$ cat config.mk
export PLATFORM = ihp-sg13g2
export DESIGN_NAME = rom_loader_flat
export DESIGN_NICKNAME = d
export VERILOG_FILES = /design/src/rtl/rom_loader_pkg.sv /design/src/rtl/rom_loader_if.sv /design/src/rtl/rom_loader_csum.sv /design/src/rtl/rom_loader.sv /design/src/flat_wrapper.sv
export SDC_FILE = /design/constraint.sdc
export NUM_CORES = 1
export LEC_CHECK = 0
export BUFFER_PORTS_ARGS = -buffer_cell sg13g2_buf_2
export CAP_MARGIN = 20
export CORE_MARGIN = 25
export CORE_UTILIZATION = 40
export CTS_CLUSTER_DIAMETER = 100
export DETAILED_ROUTE_END_ITERATION = 12
export PLACE_DENSITY = 0.61
export SLEW_MARGIN = 30
export SYNTH_ARGS = -nofsm -noshare
export SYNTH_HDL_FRONTEND = slang
export SYNTH_HIERARCHICAL = 1
export SYNTH_SLANG_ARGS = --single-unit
$ cat constraint.sdc
create_clock -name clk -period 1.86 [get_ports clk]
set_input_delay 0.186 -clock clk [delete_from_list [all_inputs] [get_ports clk]]
set_output_delay 0.186 -clock clk [all_outputs]
set_load 0.05 [all_outputs]
$ cat src/rtl/rom_loader_pkg.sv
// Shared definitions for the ROM loader slice.
// Holds the loader FSM state enumeration, the default ROM address width,
// the maximum load length and a helper that derives the length limit for
// any address width.
package rom_loader_pkg;

  localparam int DEF_ADDR_W = 15;
  localparam int WORD_W     = 16;

  // Largest accepted load length (in words) for the default address width.
  localparam int unsigned MAX_LEN = 32'd1 << DEF_ADDR_W;

  typedef enum logic [2:0] {
    ST_LEN  = 3'd0,
    ST_DATA = 3'd1,
    ST_CSUM = 3'd2,
    ST_RUN  = 3'd3,
    ST_ERR  = 3'd4
  } state_e;

  // Length limit as a 17-bit value so that 2**16 remains representable.
  function automatic logic [16:0] max_len_f(input int unsigned addr_w);
    return 17'(32'd1 << addr_w);
  endfunction

endpackage

$ cat src/rtl/rom_loader_if.sv
// Loader stream and instruction-ROM write bus.
// Signals:
//   in_valid / in_data / in_ready : 16-bit loader stream with valid/ready handshake
//   rom_we / rom_addr / rom_wdata : instruction ROM write port
// Modports:
//   slave  : the loader (consumes the stream, drives the ROM port)
//   master : the environment (produces the stream, observes the ROM port)
interface rom_loader_if
  import rom_loader_pkg::*;
#(
  parameter int ADDR_W = DEF_ADDR_W
);

  logic                in_valid;
  logic [WORD_W-1:0]   in_data;
  logic                in_ready;
  logic                rom_we;
  logic [ADDR_W-1:0]   rom_addr;
  logic [WORD_W-1:0]   rom_wdata;

  modport slave (
    input  in_valid,
    input  in_data,
    output in_ready,
    output rom_we,
    output rom_addr,
    output rom_wdata
  );

  modport master (
    output in_valid,
    output in_data,
    input  in_ready,
    input  rom_we,
    input  rom_addr,
    input  rom_wdata
  );

endinterface

$ cat src/rtl/rom_loader_csum.sv
// Running 16-bit checksum used by the ROM loader.
// Ports:
//   clk, reset : clock and synchronous active-high reset (clears the sum)
//   clr_i      : clear the sum to zero (wins over add_i)
//   add_i      : add data_i into the sum, modulo 2**16
//   data_i     : 16-bit word to accumulate
//   sum_o      : current registered sum
module loader_csum
  import rom_loader_pkg::*;
(
  input  logic              clk,
  input  logic              reset,
  input  logic              clr_i,
  input  logic              add_i,
  input  logic [WORD_W-1:0] data_i,
  output logic [WORD_W-1:0] sum_o
);

  logic [WORD_W-1:0] sum_q;
  logic [WORD_W-1:0] sum_d;

  always_comb begin
    sum_d = sum_q;
    if (clr_i) begin
      sum_d = '0;
    end else if (add_i) begin
      // Natural 16-bit wrap gives the modulo-2**16 sum.
      sum_d = sum_q + data_i;
    end
  end

  always_ff @(posedge clk) begin
    if (reset) begin
      sum_q <= '0;
    end else begin
      sum_q <= sum_d;
    end
  end

  assign sum_o = sum_q;

endmodule

$ cat src/rtl/rom_loader.sv
// Boot ROM loader.
// Accepts a word stream of the form: length N, N data words, checksum.
// Each data word is written to the instruction ROM at consecutive addresses
// starting from 0. The CPU is held in reset until the checksum matches; a
// bad length or bad checksum parks the loader in an error state until
// reload is pulsed.
// Ports:
//   clk, reset : clock and synchronous active-high reset
//   bus        : stream in (in_valid/in_data/in_ready) and ROM write out
//                (rom_we/rom_addr/rom_wdata), slave side
//   reload     : single-cycle request to start a new load (RUN/ERR only)
//   cpu_reset  : 1 holds the CPU at pc 0; low only once a load succeeded
//   busy       : load in progress (LEN, DATA, CSUM)
//   error      : last load failed
// All outputs apart from in_ready are registered.
module rom_loader
  import rom_loader_pkg::*;
#(
  parameter int ADDR_W = DEF_ADDR_W
)(
  input  logic         clk,
  input  logic         reset,
  rom_loader_if.slave  bus,
  input  logic         reload,
  output logic         cpu_reset,
  output logic         busy,
  output logic         error
);

  localparam logic [16:0] MAX_LEN_C = max_len_f(ADDR_W);

  state_e             state_q, state_d;
  logic [16:0]        count_q, count_d;
  logic [ADDR_W-1:0]  addr_q, addr_d;
  logic               rom_we_q, rom_we_d;
  logic [ADDR_W-1:0]  rom_addr_q, rom_addr_d;
  logic [WORD_W-1:0]  rom_wdata_q, rom_wdata_d;
  logic               cpu_reset_q, busy_q, error_q;

  logic               in_ready;
  logic               xfer;
  logic               csum_clr, csum_add;
  logic [WORD_W-1:0]  csum;
  logic [16:0]        len_word;
  logic               last_word;

  // Ready is a pure decode of the current state.
  assign in_ready = (state_q == ST_LEN) || (state_q == ST_DATA) || (state_q == ST_CSUM);
  assign xfer     = bus.in_valid && in_ready;
  assign len_word = {1'b0, bus.in_data};

  // Widened compare so that N = 2**ADDR_W terminates on the last address
  // instead of relying on the address counter wrapping.
  assign last_word = ((17'(addr_q) + 17'd1) == count_q);

  loader_csum u_csum (
    .clk    (clk),
    .reset  (reset),
    .clr_i  (csum_clr),
    .add_i  (csum_add),
    .data_i (bus.in_data),
    .sum_o  (csum)
  );

  always_comb begin
    state_d     = state_q;
    count_d     = count_q;
    addr_d      = addr_q;
    rom_we_d    = 1'b0;
    rom_addr_d  = rom_addr_q;
    rom_wdata_d = rom_wdata_q;
    csum_clr    = 1'b0;
    csum_add    = 1'b0;

    case (state_q)
      ST_LEN: begin
        if (xfer) begin
          count_d  = len_word;
          addr_d   = '0;
          csum_clr = 1'b1;
          if ((len_word == 17'd0) || (len_word > MAX_LEN_C)) begin
            state_d = ST_ERR;
          end else begin
            state_d = ST_DATA;
          end
        end
      end
      ST_DATA: begin
        if (xfer) begin
          rom_we_d    = 1'b1;
          rom_addr_d  = addr_q;
          rom_wdata_d = bus.in_data;
          csum_add    = 1'b1;
          addr_d      = addr_q + 1'b1;
          if (last_word) begin
            state_d = ST_CSUM;
          end
        end
      end
      ST_CSUM: begin
        if (xfer) begin
          state_d = (bus.in_data == csum) ? ST_RUN : ST_ERR;
        end
      end
      ST_RUN, ST_ERR: begin
        if (reload) begin
          state_d = ST_LEN;
        end
      end
      default: begin
        state_d = ST_LEN;
      end
    endcase
  end

  // Status outputs are registered from the next state so they line up
  // with the state register.
  always_ff @(posedge clk) begin
    if (reset) begin
      state_q     <= ST_LEN;
      count_q     <= '0;
      addr_q      <= '0;
      rom_we_q    <= 1'b0;
      rom_addr_q  <= '0;
      rom_wdata_q <= '0;
      cpu_reset_q <= 1'b1;
      busy_q      <= 1'b1;
      error_q     <= 1'b0;
    end else begin
      state_q     <= state_d;
      count_q     <= count_d;
      addr_q      <= addr_d;
      rom_we_q    <= rom_we_d;
      rom_addr_q  <= rom_addr_d;
      rom_wdata_q <= rom_wdata_d;
      cpu_reset_q <= (state_d != ST_RUN);
      busy_q      <= (state_d == ST_LEN) || (state_d == ST_DATA) || (state_d == ST_CSUM);
      error_q     <= (state_d == ST_ERR);
    end
  end

  assign bus.in_ready  = in_ready;
  assign bus.rom_we    = rom_we_q;
  assign bus.rom_addr  = rom_addr_q;
  assign bus.rom_wdata = rom_wdata_q;
  assign cpu_reset     = cpu_reset_q;
  assign busy          = busy_q;
  assign error         = error_q;

endmodule
$ cat src/flat_wrapper.sv
// flat-port wrapper written by rule: the top's interface ports become plain ports
module rom_loader_flat import rom_loader_pkg::*;
#(
  parameter int ADDR_W = DEF_ADDR_W
)
  (clk, reset, reload, cpu_reset, busy, error, bus_in_valid, bus_in_data, bus_in_ready, bus_rom_we, bus_rom_addr, bus_rom_wdata);
  rom_loader_if #(.ADDR_W(ADDR_W)) bus_i ();
  input  logic clk;
  input  logic reset;
  input  logic reload;
  output logic cpu_reset;
  output logic busy;
  output logic error;
  input wire logic [$bits(bus_i.in_valid)-1:0] bus_in_valid;
  input wire logic [$bits(bus_i.in_data)-1:0] bus_in_data;
  output wire logic [$bits(bus_i.in_ready)-1:0] bus_in_ready;
  output wire logic [$bits(bus_i.rom_we)-1:0] bus_rom_we;
  output wire logic [$bits(bus_i.rom_addr)-1:0] bus_rom_addr;
  output wire logic [$bits(bus_i.rom_wdata)-1:0] bus_rom_wdata;
  assign bus_i.in_valid = bus_in_valid;
  assign bus_i.in_data = bus_in_data;
  assign bus_in_ready = bus_i.in_ready;
  assign bus_rom_we = bus_i.rom_we;
  assign bus_rom_addr = bus_i.rom_addr;
  assign bus_rom_wdata = bus_i.rom_wdata;
  rom_loader #(.ADDR_W(ADDR_W)) u_core (.clk(clk), .reset(reset), .bus(bus_i), .reload(reload), .cpu_reset(cpu_reset), .busy(busy), .error(error));
endmodule
==> results of run 1 <==
-- cell usage after synthesis --
cell type | n | area share (%)
nand2b_1 | 10 | 0.96
nor2_1 | 47 | 3.6
nand3b_1 | 8 | 1.1
nor2_2 | 1 | 0.11
nand4_1 | 11 | 1.3
xnor2_1 | 23 | 3.5
or2_1 | 7 | 0.67
nor3_2 | 1 | 0.17
tiehi | 2 | 0.15
a221oi_1 | 5 | 0.77
a21o_1 | 7 | 0.94
xor2_1 | 30 | 4.6
nor2b_1 | 8 | 0.77
buf_16 | 2 | 0.96
or3_1 | 3 | 0.40
inv_2 | 2 | 0.15
nand3_1 | 11 | 1.1
a21oi_2 | 4 | 0.61
or3_2 | 1 | 0.15
nand2_2 | 1 | 0.11
dfrbpq_1 | 84 | 43
nor4_1 | 13 | 1.5
nor4_2 | 2 | 0.46
buf_8 | 12 | 3.0
buf_4 | 4 | 0.61
and2_1 | 13 | 1.2
o21ai_1 | 43 | 4.1
inv_1 | 16 | 0.92
a22oi_1 | 6 | 0.69
a21oi_1 | 71 | 6.8
buf_2 | 1 | 0.096
nand2_1 | 134 | 10
and3_1 | 5 | 0.67
nor3_1 | 17 | 1.6
buf_1 | 23 | 1.8
mux2_1 | 4 | 0.77
-- metal layers --
layer	track usage [%]	wire length (um)	vias up	part of all wire [%]
Metal2	17.20	11140	2127	58
Metal5	0	3	-	0.016
Metal1	-	-	2483	-
Metal4	0	552	2	2.9
Metal3	9.042	7567	135	39
-- kinds of logic after synthesis --
group / count (synthesis) / share of synthesized area [%]
simple gates: 293 / 26.11
compound gates: 136 / 13.92
flops: 84 / 43.44
buf+inv: 60 / 7.489
xor+xnor: 53 / 8.121
mux: 4 / 0.7662
other cells: 2 / 0.1532
-- cell usage in the layout (no fill, tap or decap), types with 5 or more instances in the layout --
master	n
and2_1	13
nand2b_1	10
xor2_1	30
buf_1	60
nand3_1	11
nand4_1	11
a22oi_1	6
nor4_1	13
nand2_1	134
a21oi_1	71
xnor2_1	23
tiehi	84
dfrbpq_1	82
nand3b_1	8
nor2_1	47
a21o_1	7
buf_16	16
a221oi_1	5
inv_1	28
and3_1	5
nor3_1	17
o21ai_1	43
nor2b_1	8
buf_2	59
or2_1	7
-- flip-flops by register name (all words and copies together) (netlist names) --
name and cells:
u_core/cpu_reset 1, u_core/busy 1, u_core/bus.rom_wdata 16, u_core/state_q 3, u_core/u_csum/sum_o 16, u_core/count_q 16, u_core/bus.rom_addr 15, u_core/addr_q 15
u_core/bus.rom_we 1
-- worst max-delay path, stage by stage (launching register included) --
cell and delay (ns):
dfrbpq_2 0.19, a22oi_1 0.11, o21ai_1 0.09, buf_2 0.10
nand4_1 0.05, nand4_1 0.11, o21ai_1 0.22, a21oi_2 0.13
a221oi_1 0.19, nor3_1 0.10, or3_1 0.15, nand3_1 0.05
mux2_1 0.16
-- how the worst max path moves through the flow --
stage,to,from,slack (ns),cells after the start
6_report,u_core/u_csum/sum_o[15]$_SDFFE_PP0P_,u_core/u_csum/sum_o[1]$_SDFFE_PP0P_,0.1,12
5_1_grt,u_core/u_csum/sum_o[12]$_SDFFE_PP0P_,u_core/u_csum/sum_o[1]$_SDFFE_PP0P_,-0.003,12
4_1_cts,u_core/u_csum/sum_o[15]$_SDFFE_PP0P_,u_core/u_csum/sum_o[0]$_SDFFE_PP0P_,0.04,11
3_5_place_dp,u_core/u_csum/sum_o[15]$_SDFFE_PP0P_,bus_in_data[1],0.02,12
3_3_place_gp,u_core/u_csum/sum_o[15]$_SDFFE_PP0P_,bus_in_data[1],0.03,12
2_1_floorplan,u_core/u_csum/sum_o[15]$_SDFFE_PP0P_,u_core/u_csum/sum_o[0]$_SDFFE_PP0P_,0.25,11
-- cell type report --
class | instances | area [sq um]
Fill cell | 1429 | 11900
Timing Repair Buffer | 119 | 970.7
Clock inverter | 12 | 65.32
Inverter | 18 | 101.6
Tie cell | 84 | 609.6
Sequential cell | 84 | 4119
Multi-Input combinational cell | 486 | 4634
Clock buffer | 17 | 749.3
-- per-stage QoR --
| step | hold WS (ns) | std cells | worst slack, ns | area (sq um) |
|---|---|---|---|---|
| finish | 0.06837 | 820 | 0.09829 | 11250 |
| global route | 0.05038 | 820 | -0.002557 | 11250 |
| CTS | 0.05838 | 812 | 0.03918 | 11190 |
| detailed placement | 0.2929 | 783 | 0.01789 | 10370 |
| global placement | 0.2856 | 783 | 0.03441 | 10370 |
| floorplan | 0.2855 | 714 | 0.2506 | 10070 |
-- power breakdown --
part           internal (W)  switching (W)
Sequential          0.00250      0.0000292
Clock               0.00131       0.000615
Combinational      0.000112       0.000220
-- timing repair --
| item | in CTS | in global routing |
|---|---|---|
| endpoints found under the setup margin | 0 | 4 |
| setup buffers | 0 | 8 |
| resized for setup | 0 | 2 |
==> impl_results.md, run 1 <==
* CTS tree: built
* Hold EP: u_core/bus.rom_wdata[6]$_SDFFE_PP0P_
* Post-Synthesis Cells at 632
* Final wirelength at 19260 um
* Max-Cap Viols at 0
* Reg2reg end: u_core/u_csum/sum_o[15]$_SDFFE_PP0P_
* Yosys cell types at 36
* # hold bufs at CTS at 0
* Root buffer cell: buf_8
* Hold WC Path Type: primary input to register
* Core Util, Final at 48.59%
* Worst EP required at 2.04 ns
* Total clock sinks at 84
* Worst skew pair latency at 0.30 ns
* RR Startpoint: u_core/u_csum/sum_o[1]$_SDFFE_PP0P_
* Clk buf depth at 2
* Synth Area per Inst at 14.99 sq um
* Antenna cells at 0
* Total Nets Final at 830
* Total CTS buffers at 17
* Pwr/cell area at 425.4 nW/um^2
* Total GRT Usage at 6.334%
* Vias in the first global route at 4668
* TNS Setup at 0 ns
* Mapped Area at 9473 sq um
* Vias per inst at 5.789
* Tot Pwr at 0.004786 W
* Min-Delay Path Depth at 2
* Crit path launch type: register
* Die footprint at 41570 sq um
* DRT antenna net count at 0
* Tap cells at 0
* Slew headroom at 85.79%
* # DRC at 0
* Largest net degree at the start of global routing at 17
* Tmin final at 1.762 ns
* Leakage power at 783.3 nW
* Initial DRC Count at 223
* Max frequency at 567.6 MHz
* Worst Tran Pin Value at 0.3564 ns
* Reg2reg path depth at 12
* Die H at 203.9 um
* I/O pins at 56
* Detailed-router iteration count before antenna repair at 4
* Critical path arrival at 1.95 ns
* FF-to-FF setup slack at 0.1 ns
* Core ar. at 23150 sq um
* Seq cells post-synth at 84
* Routed WL per cell at 23.49 um
* PortBufs at 55
* Endpoint type of the worst setup path: register
* Starting Density at 40.92%
* Htree depth at 4
* DP HPWL at 15120 um
* CTS clk-pin slew, worst paths at 0.03 ns
* Max-fanout violation count at 1
* Hold path start: reset
* Share of cells above drive strength 1 at 10.98%
* Clk_skew at 0.006549 ns
* Antenna violations before repair at 0
* Status: complete, but fails checks
* Slew Viols, Final at 0
* Register area share after synthesis at 43.44%
* GR Overflow Total at 0
* Die width at 203.9 um
* Yosys warns at 5
* Layout area overhead at 18.75%
* Final GP Congestion at 0.5036
* Vias at 4747
* # setup viols final at 0
* CP max FO at 4
* Period utilization at 94.72%
* First-pass GRT wire length at 30520 um
* Violated checks: max-fanout violations
* Worst VDD drop at 8285 uV
* Rows at 40
* Crit Path Category: register to register
* Final Hold Vio Count at 0
Power figures use the tool's default switching activity.
==> run 2, diff against run 1 <==
--- a/config.mk
+++ b/config.mk
@@ -15,5 +15,4 @@
 export SLEW_MARGIN = 30
 export SYNTH_ARGS = -nofsm -noshare
 export SYNTH_HDL_FRONTEND = slang
-export SYNTH_HIERARCHICAL = 1
 export SYNTH_SLANG_ARGS = --single-unit
==> run 2 against run 1 <==
Against the previous run: the flow finishes with violations (max-fanout violations, negative setup slack); sequential share of layout area down 1.5 points; via count up 5.2%; hold slack worse by 0.010 ns; global-route usage up 0.37 points; final cell count up 7.3%; worst setup slack worse by 0.17 ns; first-iteration DRC count up 43%; clock-buffer cell count unchanged; routed wire length up 8.3%; utilization up 1.6 points.
==> impl_results.md, run 2 <==
* Setup Slack @ Placement at -0.2560 ns (-0.2739 ns)
* Vias per inst at 5.677 (-1.9%)
* Cell taking the most area after synthesis: dfrbpq_1
* Synth top area share at 42.59% (-0.86 points)
* Final wirelength at 20870 um (+8.3%)
* TNS Setup at -0.1761 ns (-0.1761 ns)
* Largest net degree at the start of global routing at 17 (unchanged)
* Post-place instance area at 10770 sq um (+3.8%)
* Sw Pwr at 0.0008686 W (+0.53%)
* RSZ-0062 raised after global routing: yes
* Commonest non-fill, non-tap cells in the layout: nand2_1 (130), buf_1 (102), tiehi (84)
* Fillers at 1403 (-1.8%)
* Tmin final at 1.929 ns (+0.1674 ns)
* Internal power at 0.003933 W (+0.32%)
* Post-route cell area at 11720 sq um (+4.2%)
* Initial DRC Count at 320 (+43%)
* Leakage power at 776.1 nW (-0.93%)
* GR Overflow Total at 0 (unchanged)
* Rows at 40 (unchanged)
* Die footprint at 42200 sq um (+1.5%)
* Crit path from: u_core.u_csum.sum_o[5]$_SDFFE_PP0P_
* Routed WL per cell at 23.72 um (+0.96%)
* Final setup margin at -0.06907 ns (-0.1674 ns)
* Core Util, Final at 50.15% (+1.6 points)
* Vias in the first global route at 5014 (+7.4%)
* Worst skew pair latency at 0.30 ns (about the same)
* Yosys warns at 1 (-4)
* Final GP Congestion at 0.5098 (+1.2%)
* CTS tree: built
* Layout area overhead at 21.27%
* Worst Tran Pin Value at 0.3838 ns (+0.02737 ns)
* Register area share after synthesis at 42.59% (-0.86 points)
* Critical path arrival at 2.11 ns (+0.16 ns)
* Yosys cell types at 34 (-5.6%)
* I/O pins at 56 (unchanged)
* CP max FO at 5 (+1)
* Total clock sinks at 84 (unchanged)
* Post-Synthesis Cells at 672 (+6.3%)
* Total Nets Final at 890 (+7.2%)
* Slew Viols, Final at 0 (unchanged)
* First-pass GRT wire length at 32640 um (+7.0%)
* Sw frac at 18.09% (+0.031 points)
* Leading post-synthesis cells by cell area: dfrbpq_1 (43%), nand2_1 (9.8%), a21oi_1 (7.1%), o21ai_1 (5.2%), xnor2_1 (4.5%)
* Max frequency at 518.4 MHz (-8.7%)
* Ys flop type: dfrbpq_1
* Core ar. at 23370 sq um (+0.94%)
* # setup viols final at 4 (+4)
* Crit Path Category: register to register
* Vias at 4996 (+5.2%)
* Max-fanout violation count at 1 (unchanged)
* Endpoint type of the worst setup path: register
* Clock share of power at 39.6% (-0.6 points)
* Combinational Power Share at 7.6% (+0.7 points)
* Mapped Area at 9663 sq um (+2.0%)
* CTS clk-pin slew, worst paths at 0.03 ns (about the same)
* Hold_ws at 0.05802 ns (-0.01035 ns)
* Share of cells above drive strength 1 at 10.57% (-0.41 points)
* RR Startpoint: u_core.u_csum.sum_o[5]$_SDFFE_PP0P_
* Final Hold Vio Count at 0 (unchanged)
* Post-synth top cells: nand2_1 (131), dfrbpq_1 (84), a21oi_1 (76)
* Die width at 205.4 um (+0.76%)
* Hold WC Path Type: primary input to register
* Synth Area per Inst at 14.38 sq um (-4.1%)
* DP HPWL at 16450 um (+8.8%)
* Hold path start: reset
* Most common cell after layout, fill and taps aside: nand2_1
* Die H at 205.4 um (+0.76%)
* Status: complete, but fails checks
* # hold bufs at CTS at 0 (unchanged)
* PortBufs at 55 (unchanged)
* Starting Density at 41.35% (+0.43 points)
* Most frequent cell after synthesis: nand2_1
* Slew headroom at 84.69% (-1.1 points)
* Tap cells at 0 (unchanged)
* Flop pwr share at 52.8% (about the same)
* Worst VDD drop at 20010 uV (+140%)
* Total CTS buffers at 17 (unchanged)
* Antenna violations before repair at 0 (unchanged)
* # DRC at 0 (unchanged)
* Max-Cap Viols at 0 (unchanged)
* Clk buf depth at 2 (unchanged)
* Worst EP required at 2.04 ns (about the same)
* Detailed-router iteration count before antenna repair at 5 (+1)
* Seq cells post-synth at 84 (unchanged)
* Violated checks: max-fanout violations, negative setup slack
* Clk_skew at 0.005295 ns (-0.001254 ns)
* DRT antenna net count at 0 (unchanged)
* Htree depth at 4 (unchanged)
* Period utilization at 103.7% (+9.0 points)
* Crit path launch type: register
* Antenna cells at 0 (unchanged)
* Total GRT Usage at 6.703% (+0.37 points)
* Pwr/cell area at 409.8 nW/um^2 (-3.7%)
* Root buffer cell: buf_8
run 2: cell types whose count changed in the layout (fill, tap and decap cells not counted), moves of 5 or more:
cell / previous run / this run
a21o_1: 7 / 16
buf_1: 60 / 102
xor2_1: 30 / 9
nor4_1: 13 / 8
nor3_1: 17 / 26
a221oi_1: 5 / 10
o21ai_1: 43 / 55
xnor2_1: 23 / 30
inv_1: 28 / 36
nor2b_1: 8 / 2
run 2: cells by family after synthesis:
group / Yosys count / share of synthesized area [%]
buffers and inverters: 92 / 8.618
AOI/OAI and AO/OA: 167 / 17.03
and+or+nand+nor: 289 / 25.84
xor gates and xnor gates: 39 / 5.858
DFF: 84 / 42.59
other: 1 / 0.07511
run 2: power groups by stage:
| stage | clock, W | sequential (W) | combinational [W] |
|---|---|---|---|
| after global routing | 0.00202 | 0.00254 | 0.000409 |
| after floorplan | 0 | 0.00256 | 0.000234 |
| after CTS | 0.00195 | 0.00253 | 0.000362 |
| after detailed placement | 0 | 0.00256 | 0.000359 |
| final | 0.00190 | 0.00253 | 0.000366 |
| after global placement | 0 | 0.00255 | 0.000353 |
run 2: timing repair:
action | CTS | global route
gates resized for setup | 7 | 4
setup buffers | 10 | 3
endpoints found under the setup margin | 7 | 8
pin swaps | 12 | 13
run 2: path summary, 6_finish.rpt:
path	to	slack, ns	depth (start not counted)
worst min register to register	u_core.bus.rom_addr[2]$_SDFFE_PP0P_	0.29	2
worst max register to register	u_core.u_csum.sum_o[14]$_SDFFE_PP0P_	-0.07	12
worst max-delay path	u_core.u_csum.sum_o[14]$_SDFFE_PP0P_	-0.07	12
worst min-delay path	u_core.bus.rom_wdata[0]$_SDFFE_PP0P_	0.06	2
run 2: stage by stage:
stage	cells	total power [W]
2_1_floorplan	755	0.002799
3_3_place_gp	838	0.002906
3_5_place_dp	838	0.002915
4_1_cts	877	0.004846
5_1_grt	880	0.004970
6_report	880	0.004803
run 2: metal layers:
metal / routed length (um) / vias up / track usage (%) / part of all wire [%]
Metal5: 3 / - / 0 / 0.014
Metal4: 1000 / 2 / 0.3139 / 4.8
Metal2: 11640 / 2160 / 17.86 / 56
Metal1: - / 2661 / - / -
Metal3: 8225 / 173 / 9.587 / 39
run 2: cell type report:
class | instances | area (sq um) | share of cell area, %
Clock buffer | 17 | 749.3 | 6.394
Clock inverter | 12 | 65.32 | 0.5574
Inverter | 24 | 130.6 | 1.115
Multi-Input combinational cell | 495 | 4721 | 40.28
Sequential cell | 84 | 4121 | 35.16
Tie cell | 84 | 609.6 | 5.202
Timing Repair Buffer | 164 | 1323 | 11.29
run 2: critical path, cell delays in order (launching register included):
cell and delay (ns):
dfrbpq_1 0.21, a22oi_1 0.10, or2_1 0.16, a22oi_1 0.16, nand2_2 0.09, a221oi_1 0.15
buf_2 0.15, nor4_1 0.06, or4_1 0.29, o21ai_1 0.10, a21oi_2 0.10, nor4_1 0.16
nand3b_1 0.10
==> run 3, diff against run 2 <==
--- a/config.mk
+++ b/config.mk
@@ -11,7 +11,8 @@
 export CORE_UTILIZATION = 40
 export CTS_CLUSTER_DIAMETER = 100
 export DETAILED_ROUTE_END_ITERATION = 12
-export PLACE_DENSITY = 0.61
+export GPL_TIMING_DRIVEN = 0
+export PLACE_DENSITY = 0.64
 export SLEW_MARGIN = 30
 export SYNTH_ARGS = -nofsm -noshare
 export SYNTH_HDL_FRONTEND = slang
==> constraint.sdc (replaced) <==
create_clock -name clk -period 1.6 [get_ports clk]
set_input_delay 0.16 -clock clk [delete_from_list [all_inputs] [get_ports clk]]
set_output_delay 0.16 -clock clk [all_outputs]
set_load 0.05 [all_outputs]
==> run 3 against run 2 <==
Against the previous run: the flow still finishes with violations (max-fanout violations, negative setup slack); register-to-register slack lost 0.37 ns; sequential share of layout area is 1.8 points lower; hold slack worse by 0.0067 ns; sequential power increased by 16%; via count is 9.1% higher; non-clock buffer count grew 45; combinational power increased by 35%; highest routed layer is now Metal4; worst setup slack worse by 0.37 ns; clock skew increased by 0.0033 ns; design area increased by 5.4%; final cell count rose by 5.1%; first-iteration DRC count is 8.1% lower; largest power group unchanged.
==> impl_results.md, run 3 (synthesis gave the netlist of run 2 again) <==
* Layout area overhead at 27.86%
* Metal3 Resource Use GR at 10.53% (+0.94 points)
* Share of cells above drive strength 1 at 13.62% (+3.1 points)
* CTS tree: built
* Detailed-router iteration count before antenna repair at 4 (-1)
* Hold path start: bus_in_data[4]
* Slew Viols, Final at 0 (unchanged)
* Total CTS buffers at 17 (unchanged)
* Worst VDD drop at 10070 uV (-50%)
* Starting Density at 41.35% (unchanged)
* DP HPWL at 17480 um (+6.3%)
* Hold EP: u_core.count_q[4]$_SDFFE_PP0P_
* FF-to-FF setup slack at -0.44 ns (-0.37 ns)
* Violated checks: max-fanout violations, negative setup slack
* PortBufs at 40 (-27%)
* Rows at 40 (unchanged)
* Max-fanout violation count at 1 (unchanged)
* DRT antenna net count at 0 (unchanged)
* I/O pins at 56 (unchanged)
* Final GP Congestion at 0.4964 (-2.6%)
* Htree depth at 4 (unchanged)
* Metal2 Track Usage GR at 20.03% (+2.2 points)
* Most common cell after layout, fill and taps aside: buf_1
* Vias in the first global route at 5253 (+4.8%)
* Worst path depth at 14 (+2)
* Period utilization at 127.3% (+24 points)
* CP max FO at 6 (+1)
* Vias per inst at 5.895 (+3.8%)
* Metal4 Resource Use GR at 0.4814% (+0.17 points)
* RSZ-0062 raised after global routing: yes
* Global route hottest layer: Metal2
* Total GRT Usage at 7.482% (+0.78 points)
* Reg2reg end: u_core.u_csum.sum_o[15]$_SDFFE_PP0P_
* Min-Delay Path Depth at 3 (+1)
* Clk_skew at 0.008641 ns (+0.003346 ns)
* Crit path launch type: register
* Hold WC Path Type: primary input to register
* Status: complete, but fails checks
* RR Startpoint: u_core.u_csum.sum_o[4]$_SDFFE_PP0P_
* Largest net degree at the start of global routing at 17 (unchanged)
* Clk buf depth at 2 (unchanged)
* # hold bufs at CTS at 0 (unchanged)
* WL Metal4 at 1361 um (+36%)
* Total clock sinks at 84 (unchanged)
* Initial DRC Count at 294 (-8.1%)
* Endpoint type of the worst setup path: register
* Die footprint at 42200 sq um (unchanged)
* Crit Path Category: register to register
* Core ar. at 23370 sq um (unchanged)
* CTS clk-pin slew, worst paths at 0.03 ns (about the same)
* Die width at 205.4 um (unchanged)
* Pwr/cell area at 458.9 nW/um^2 (+12%)
* Final wirelength at 23650 um (+13%)
* Worst EP required at 1.78 ns (-0.26 ns)
* Final setup margin at -0.4375 ns (-0.3684 ns)
* Final Hold Vio Count at 0 (unchanged)
* Crit-path cells: xnor2_1 > or2_1 > nor4_2 > nor4_2 > buf_1 > a221oi_1 > buf_2 > nor4_2 > or4_1 > buf_8 > a221oi_1 > nor4_2 > a21oi_1 > nand3b_1
* Leakage power at 748.9 nW (-3.5%)
* # DRC at 0 (unchanged)
* DR WL Metal3 at 9199 um (+12%)
* # setup viols final at 10 (+6)
* Tap cells at 0 (unchanged)
* Fillers at 1366 (-2.6%)
* Die H at 205.4 um (unchanged)
* Reg2reg path depth at 14 (+2)
* Max-Cap Viols at 0 (unchanged)
* Slew headroom at 89.29% (+4.6 points)
* First-pass GRT wire length at 36030 um (+10%)
* Commonest non-fill, non-tap cells in the layout: buf_1 (141), nand2_1 (124), tiehi (84)
* Worst path bufs/invs at 3 (+2)
* Routed length on Metal2 at 13090 um (+12%)
* Max frequency at 490.8 MHz (-5.3%)
* Setup Slack @ Placement at -0.6566 ns (-0.4006 ns)
* Tmin final at 2.038 ns (+0.1084 ns)
* Routed WL per cell at 25.57 um (+7.8%)
* Total Nets Final at 935 (+5.1%)
* Root buffer cell: buf_8
* Worst skew pair latency at 0.30 ns (about the same)
* Antenna cells at 0 (unchanged)
* Critical Path Max Stage Delay at 0.23 ns (-0.06 ns)
* Most used cell, CP: nor4_2
* Worst Tran Pin Value at 0.2685 ns (-0.1153 ns)
* GR Overflow Total at 0 (unchanged)
* CP delay by family, top: simple AND/OR/NAND/NOR gates
* Core Util, Final at 52.87% (+2.7 points)
* Antenna violations before repair at 0 (unchanged)
* Vias at 5453 (+9.1%)
* Critical path's slowest cell: or4_1
* Critical path arrival at 2.22 ns (+0.11 ns)
-- run 3: cell types whose count changed in the layout (fill, tap and decap cells not counted), moves of 4 or more --
cell	delta
buf_1	+39
nor2_2	+4
nand2_1	-6
buf_4	+8
nor2_1	-4
buf_8	+6
nand2_2	+6
nor3_2	+6
buf_2	-9
nor3_1	-6
-- run 3: metrics by stage --
step	hold slack [ns]	instance area (sq um)	TNS, ns	power, W	cells
floorplan	0.2658	10360	-0.9481	0.003261	755
global placement	0.2847	10720	-8.040	0.003371	795
detailed placement	0.2891	10960	-15.72	0.003410	828
CTS	0.04102	12150	-2.245	0.005684	903
global route	0.04382	12360	-4.809	0.005858	925
finish	0.05132	12360	-2.984	0.005671	925
-- run 3: worst max-delay path by stage --
stage,from,endpoint,slack [ns]
after floorplan,u_core.addr_q[3]$_SDFFE_PP0P_,u_core.state_q[1]$_SDFF_PP0_,-0.28
after global placement,u_core.addr_q[3]$_SDFFE_PP0P_,u_core.state_q[1]$_SDFF_PP0_,-0.58
after detailed placement,u_core.addr_q[6]$_SDFFE_PP0P_,u_core.state_q[1]$_SDFF_PP0_,-0.66
after CTS,u_core.addr_q[0]$_SDFFE_PP0P_,u_core.state_q[1]$_SDFF_PP0_,-0.31
after global routing,u_core.u_csum.sum_o[4]$_SDFFE_PP0P_,u_core.u_csum.sum_o[8]$_SDFFE_PP0P_,-0.56
final,u_core.u_csum.sum_o[4]$_SDFFE_PP0P_,u_core.u_csum.sum_o[15]$_SDFFE_PP0P_,-0.44
-- run 3: final cells by class --
| class | count | area (sq um) | area share (%) |
|---|---|---|---|
| clock buffers | 17 | 749.3 | 6.065 |
| clock inverters | 12 | 65.32 | 0.5286 |
| plain buffers | 56 | 582.4 | 4.714 |
| repair buffers | 153 | 1245 | 10.07 |
| inverters | 24 | 132.5 | 1.072 |
| tie cells | 84 | 609.6 | 4.934 |
| flip-flops and latches | 84 | 4126 | 33.39 |
| multi-input cells | 495 | 4846 | 39.22 |
-- run 3: report_power, final --
group	internal [W]	switching [W]	total [W]
clock	0.00152	0.000716	0.00224
sequential	0.00291	0.0000271	0.00294
combinational	0.000168	0.000327	0.000495
-- run 3: what timing repair did --
item,in CTS,in global routing
setup buffers,52,30
resized for setup,23,23
endpoints found under the setup margin,70,38
pin swaps,31,29
-- run 3: per-layer routing --
layer   up-vias  share of wire (%)
Metal4        0                5.8
Metal2     2488                 55
Metal5        -                  0
Metal3      211                 39
Metal1     2754                  -
-- run 3: worst register-to-register path, stage delays in order (launching register included) --
cell      delay (ns)
dfrbpq_2        0.19
xnor2_1         0.13
or2_1           0.16
nor4_2          0.21
nor4_2          0.08
buf_1           0.08
a221oi_1        0.09
buf_2           0.15
nor4_2          0.06
or4_1           0.23
buf_8           0.09
a221oi_1        0.18
nor4_2          0.09
a21oi_1         0.08
nand3b_1        0.08
